[src/rtl/fpvecpack_if.sv]
// Stream-in / vector-out bundle between the word source, the packer and the adder tree.
// master drives words in and consumes vectors and tags; slave is the packer.
interface fpvecpack_if #(
   parameter int unsigned DW = 32,
   parameter int unsigned TW = 16
);
   localparam int unsigned NW = $clog2(TW + 1);

   logic              in_vld;
   logic              in_rdy;
   logic [DW-1:0]     in_dat;
   logic              in_lst;
   logic [TW*DW-1:0]  x;
   logic              x_vld;
   logic [NW-1:0]     x_n;
   logic              r_vld;
   logic              r_lst;
   logic [NW-1:0]     r_n;

   modport master (
      output in_vld, in_dat, in_lst,
      input  in_rdy, x, x_vld, x_n, r_vld, r_lst, r_n
   );

   modport slave (
      input  in_vld, in_dat, in_lst,
      output in_rdy, x, x_vld, x_n, r_vld, r_lst, r_n
   );
endinterface

[src/rtl/fpvecpack.sv]
// Packs a stream of fp words into TW-wide zero-padded vectors for the adder tree and
// carries a {vld, lst, n} tag through a delay line matched to the tree latency.
module fpvecpack #(
   parameter int unsigned DW = 32,
   parameter int unsigned TW = 16,
   parameter int unsigned TL = 4
) (
   input  logic       clk,
   input  logic       rst,
   input  logic       ena,
   fpvecpack_if.slave bus
);
   localparam int unsigned CW = $clog2(TW);
   localparam int unsigned NW = $clog2(TW + 1);

   typedef enum logic {IDLE = 1'b0, FILL = 1'b1} state_t;

   typedef struct packed {
      logic          vld;
      logic          lst;
      logic [NW-1:0] n;
   } tag_t;

   state_t            state, state_d;
   logic [CW-1:0]     cnt, cnt_d;
   logic [DW-1:0]     sbuf   [TW];
   logic [DW-1:0]     sbuf_d [TW];
   logic [TW*DW-1:0]  x_q, x_d;
   logic              x_vld_q, x_vld_d;
   logic [NW-1:0]     x_n_q, x_n_d;
   logic              x_lst_q, x_lst_d;
   tag_t              dly [TL];
   logic              acc;
   logic              done;

   // Next state, buffer write and vector completion
   always_comb begin
      state_d = state;
      cnt_d   = cnt;
      sbuf_d  = sbuf;
      x_d     = x_q;
      x_vld_d = x_vld_q;
      x_n_d   = x_n_q;
      x_lst_d = x_lst_q;
      acc     = bus.in_vld & ena;
      done    = acc & (bus.in_lst | (cnt == CW'(TW - 1)));

      if (ena) x_vld_d = 1'b0;

      if (done) begin
         // Slots above cnt are already zero in the buffer, so they pad with +0.0
         for (int k = 0; k < int'(TW); k++)
            x_d[k*DW +: DW] = (k == int'(cnt)) ? bus.in_dat : sbuf[k];
         x_vld_d = 1'b1;
         x_n_d   = NW'(cnt) + NW'(1);
         x_lst_d = bus.in_lst;
         for (int k = 0; k < int'(TW); k++)
            sbuf_d[k] = '0;
         cnt_d = '0;
      end else if (acc) begin
         sbuf_d[cnt] = bus.in_dat;
         cnt_d       = cnt + CW'(1);
      end

      case (state)
         IDLE:    if (acc && !done) state_d = FILL;
         FILL:    if (done)         state_d = IDLE;
         default: state_d = IDLE;
      endcase
   end

   always_ff @(posedge clk or posedge rst) begin
      if (rst) begin
         state   <= IDLE;
         cnt     <= '0;
         x_q     <= '0;
         x_vld_q <= 1'b0;
         x_n_q   <= '0;
         x_lst_q <= 1'b0;
         for (int k = 0; k < int'(TW); k++)
            sbuf[k] <= '0;
      end else begin
         state   <= state_d;
         cnt     <= cnt_d;
         x_q     <= x_d;
         x_vld_q <= x_vld_d;
         x_n_q   <= x_n_d;
         x_lst_q <= x_lst_d;
         sbuf    <= sbuf_d;
      end
   end

   // Tag delay line advances only with the tree pipeline
   always_ff @(posedge clk or posedge rst) begin
      if (rst) begin
         for (int i = 0; i < int'(TL); i++)
            dly[i] <= '0;
      end else if (ena) begin
         dly[0] <= {x_vld_q, x_lst_q, x_n_q};
         for (int i = 1; i < int'(TL); i++)
            dly[i] <= dly[i-1];
      end
   end

   assign bus.in_rdy = ena;
   assign bus.x      = x_q;
   assign bus.x_vld  = x_vld_q;
   assign bus.x_n    = x_n_q;
   assign bus.r_vld  = dly[TL-1].vld;
   assign bus.r_lst  = dly[TL-1].lst;
   assign bus.r_n    = dly[TL-1].n;
endmodule

[src/flat_wrapper.sv]
// flat-port wrapper written by rule: the top's interface ports become plain ports
module fpvecpack_flat 
#(
   parameter int unsigned DW = 32,
   parameter int unsigned TW = 16,
   parameter int unsigned TL = 4
)
  (clk, rst, ena, bus_in_vld, bus_in_dat, bus_in_lst, bus_in_rdy, bus_x, bus_x_vld, bus_x_n, bus_r_vld, bus_r_lst, bus_r_n);
  fpvecpack_if #(.DW(DW), .TW(TW)) bus_i ();
  input  logic clk;
  input  logic rst;
  input  logic ena;
  input wire logic [$bits(bus_i.in_vld)-1:0] bus_in_vld;
  input wire logic [$bits(bus_i.in_dat)-1:0] bus_in_dat;
  input wire logic [$bits(bus_i.in_lst)-1:0] bus_in_lst;
  output wire logic [$bits(bus_i.in_rdy)-1:0] bus_in_rdy;
  output wire logic [$bits(bus_i.x)-1:0] bus_x;
  output wire logic [$bits(bus_i.x_vld)-1:0] bus_x_vld;
  output wire logic [$bits(bus_i.x_n)-1:0] bus_x_n;
  output wire logic [$bits(bus_i.r_vld)-1:0] bus_r_vld;
  output wire logic [$bits(bus_i.r_lst)-1:0] bus_r_lst;
  output wire logic [$bits(bus_i.r_n)-1:0] bus_r_n;
  assign bus_i.in_vld = bus_in_vld;
  assign bus_i.in_dat = bus_in_dat;
  assign bus_i.in_lst = bus_in_lst;
  assign bus_in_rdy = bus_i.in_rdy;
  assign bus_x = bus_i.x;
  assign bus_x_vld = bus_i.x_vld;
  assign bus_x_n = bus_i.x_n;
  assign bus_r_vld = bus_i.r_vld;
  assign bus_r_lst = bus_i.r_lst;
  assign bus_r_n = bus_i.r_n;
  fpvecpack #(.DW(DW), .TW(TW), .TL(TL)) u_core (.clk(clk), .rst(rst), .ena(ena), .bus(bus_i));
endmodule
[config.mk]
export PLATFORM = ihp-sg13g2
export DESIGN_NAME = fpvecpack_flat
export DESIGN_NICKNAME = d
export VERILOG_FILES = /design/src/rtl/fpvecpack_if.sv /design/src/rtl/fpvecpack.sv /design/src/flat_wrapper.sv
export SDC_FILE = /design/constraint.sdc
export NUM_CORES = 2
export LEC_CHECK = 0
export ABC_AREA = 1
export CORE_ASPECT_RATIO = 2
export CORE_MARGIN = 25
export CORE_UTILIZATION = 50
export DETAILED_ROUTE_END_ITERATION = 10
export DONT_BUFFER_PORTS = 1
export HOLD_SLACK_MARGIN = 0.02
export PLACE_DENSITY = 0.68
export SYNTH_ARGS = -nofsm -noshare
export SYNTH_HDL_FRONTEND = slang
export SYNTH_SLANG_ARGS = --single-unit
[constraint.sdc]
create_clock -name clk -period 21.9 [get_ports clk]
set_clock_uncertainty 0.1 [all_clocks]
set_input_delay 1.095 -clock clk [delete_from_list [all_inputs] [get_ports clk]]
set_output_delay 1.095 -clock clk [all_outputs]
set_load 0.01 [all_outputs]
==> metrics.csv <==
stage,metric,value,unit
status,outcome,finished with violations,
status,failing checks,fanout limit,
global_route,Tot GR Track Use,12.8,%
clock_network,CTS H-tree depth,5,
placed_design,placed cell areas,0.0916,mm2
routing,Routed Wire Length,239000,um
sta,fmax,0.255,GHz
sta,worst hold slack,174,ps
final_layout,"commonest non-fill, non-tap cell in the layout",nand2_1,
sta,clock period minus worst slack,3920,ps
routing,vias per cell,6.60,
global_route,total grt overflow,0,
routing,drt drc,0,
routing,total number of vias,41000,
synth,"FF+latch count, synth",1063,
sta,period utilization,17.9,%
final_layout,fillers,10200,
critical_path,Worst setup SP type,input port,
synth,largest family of logic cells by synthesized area,simple AND/OR/NAND/NOR gates,
routing,Initial DRC Count,2772,
clock_network,Post-CTS Setup Bufs,0,
floorplanning,starting density of the core,50.3,%
global_route,largest net degree at the start of global routing,41,
critical_path,Worst EP arrival,4070,ps
clock_network,Num CTS Buffers,182,
pwr,Peak VDD IR,2.42,mV
critical_path,Worst Path Max Fanout,8,
synth,Syn Inst Count,5733,
synth,Syn Area/Cell,16.5,um2
clock_network,# resized after CTS,0,
sta,Slew @ Worst Pin,678,ps
floorplanning,Core ar.,0.188,mm2
final_layout,Nets,6237,
global_route,first-pass GRT wire length,339000,um
critical_path,WS Path Type,input port to asynchronous set/reset pin,
routing,Metal2 wire length,122000,um
floorplanning,placement row count,162,
placed_design,DP HPWL,185000,um
final_layout,cell area after layout,0.100,mm2
synth,ranking of synthesized cells by area,"dfrbpq_1 55%, nand2_1 11%, nor2_1 8.5%",
global_route,vias in the first global route,39700,
synth,Compound-Gate Fraction of Synth Area,6.43,%
sta,Rel. slew slack,73.0,%
floorplanning,die area,0.237,mm2
flow_run,Max-Cap Viols,0,
routing,uppermost routed layer,Metal5,
critical_path,worst-path cell chain,inv_1 -> buf_1 -> buf_1 -> buf_1 -> buf_1 -> buf_1 -> buf_1 -> buf_1 -> buf_1 -> buf_1 -> buf_1 -> buf_1 -> buf_1,
pwr,power density cells,52.2,mW/mm2
clock_network,clock buffer depth,4,
synth,XOR/XNOR Fraction of Synth Area,0.0154,%
routing,drt wl/cell,38.5,um
synth,Netlist cell types,22,
clock_network,CTS tree,built,
clock_network,Root Buffer,buf_16,
critical_path,max incr delay on CP,290,ps
final_layout,Layout area overhead,6.14,%
final_layout,register cell area after layout,0.0521,mm2
synth,post-synth top area cell,dfrbpq_1,
floorplanning,chip height,664,um
synth,sequential area share after synthesis,55.2,%
sta,post-route setup TNS,0,ps
placed_design,GP Congestion,0.569,
critical_path,slowest CP cell,buf_1,
final_layout,fraction of layout cells with a size suffix above 1,5.95,%
final_layout,fin util,53.4,%
sta,Final Hold Fails,0,
sta,Slew Limit Fails,0,
routing,WL Metal3,106000,um
sta,max-fanout violation count,1,
floorplanning,IO Pins,563,
critical_path,family with the most delay on the worst path,buffers and inverters,
critical_path,"most used cell, CP",buf_1,
synth,post-synthesis mux area share,0.365,%
critical_path,crit end category,asynchronous set/reset pin,
routing,DRT antenna net count,0,
floorplanning,tap cells,0,
final_layout,area of the multi-input gates,0.0335,mm2
critical_path,r2r setup slk,18420,ps
routing,drt pass-1 iters,5,
clock_network,clock sink count,1063,
placed_design,number of port buffers,0,
synth,simple-gate share of the synthesized area,28.7,%
final_layout,"commonest non-fill, non-tap cells in the layout","1411 x nand2_1, 1107 x nor2_1, 1063 x dfrbpq_1",
synth,Mapped Nets,5770,
synth,synth warn,1,
critical_path,"Data required, critical path",22060,ps
placed_design,pre-CTS setup slack,17490,ps
synth,Mapped Area,0.0943,mm2
synth,Synth top area share,55.2,%
sta,final setup vio count,0,
clock_network,"CTS clk-pin slew, worst paths",20,ps
sta,RSZ-0062 raised after global routing,false,
clock_network,Worst-Skew Late Latency,430,ps
global_route,initial antenna violation count,4,
worst_hold_path,worst min path class,flip-flop to flip-flop,
critical_path,CP bufs+invs,13,
clock_network,CTS Hold Buffers Added,0,
sta,min setup slack post-route,17980,ps
routing,Metal4 routed WL,11900,um
pwr,static leakage,6060,nW
floorplanning,Die X,357,um
[cell families (layout without fill, tap and decap cells)]
logic type | count (synthesis) | in the layout
simple gates | 3473 | 3473
xor+xnor | 1 | 1
compound gates | 598 | 598
other cells | 0 | 2
flops | 1063 | 1063
buf+inv | 579 | 1050
mux | 19 | 19
[synthesized netlist by cell type]
| library cell | instances |
|---|---|
| nand2_1 | 1411 |
| nor2_1 | 1107 |
| dfrbpq_1 | 1063 |
| nand3_1 | 449 |
| nor2b_1 | 418 |
| a21oi_1 | 307 |
| buf_4 | 173 |
| o21ai_1 | 173 |
| a21oi_2 | 118 |
| inv_1 | 106 |
| buf_8 | 102 |
| buf_2 | 92 |
| buf_1 | 56 |
| nor2_2 | 47 |
| buf_16 | 44 |
| nand2b_1 | 30 |
| mux2_1 | 19 |
| nand2_2 | 9 |
| inv_2 | 6 |
| nor2b_2 | 1 |
| nor3_2 | 1 |
| xnor2_1 | 1 |
[report_power, final]
part | internal [mW] | switching (mW)
combinational | 0.111 | 0.243
sequential | 2.87 | 0.137
clock | 1.24 | 0.615
total | 4.22 | 0.995
[layout make-up]
class	count	area share, %
antenna	2	0.0109
sequential	1063	52.0
multi-input combinational	4091	33.4
clock inverter	1	0.00544
inverter	112	0.620
clock buffer	187	8.47
timing repair buffer	750	5.44
[state kept, by name, summed over array words and instances (netlist names)]
signal / flops
u_core.bus.r_vld: 1
u_core.bus.x_n: 5
u_core.bus.r_lst: 1
u_core.bus.x: 512
u_core.bus.x_vld: 1
u_core.sbuf: 512
u_core.dly: 21
u_core.cnt: 4
u_core.bus.r_n: 5
u_core.x_lst_q: 1
[through the flow]
stage / std cells / power (mW)
detailed placement: 6016 / 3.39
finish: 6206 / 5.23
global route: 6204 / 5.36
CTS: 6204 / 5.23
global placement: 6016 / 3.38
floorplan: 5733 / 3.41
[path summary, 6_finish.rpt]
kind	start	to	cells past startpoint
max	rst	u_core.sbuf[268]	13
min	u_core.sbuf[24]	u_core.sbuf[24]	1
max reg2reg	u_core.cnt[0]	u_core.bus.x[176]	17
min reg2reg	u_core.sbuf[24]	u_core.sbuf[24]	1
max in group clk	ena	u_core.bus.x[176]	17
min in group asynchronous	rst	u_core.bus.x[318]	1
[routing by layer]
metal | GRT usage, % | vias to the layer above
Metal3 | 20.0 | 1260
Metal2 | 31.6 | 19800
Metal5 | 0 | -
Metal1 | - | 20000
Metal4 | 0.808 | 14
[worst register-to-register path: stages (launching register included)]
cell      delay, ps
dfrbpq_1        310
nand2_2         240
nor2_2          270
nand2_2         100
nand2_2          40
buf_1           180
buf_1           210
buf_1           240
buf_1           190
buf_1           150
buf_1           200
buf_1           220
buf_1           210
buf_1           170
buf_1           170
buf_1           190
nor2_1           80
a21oi_2          60
Power figures use the tool's default switching activity.
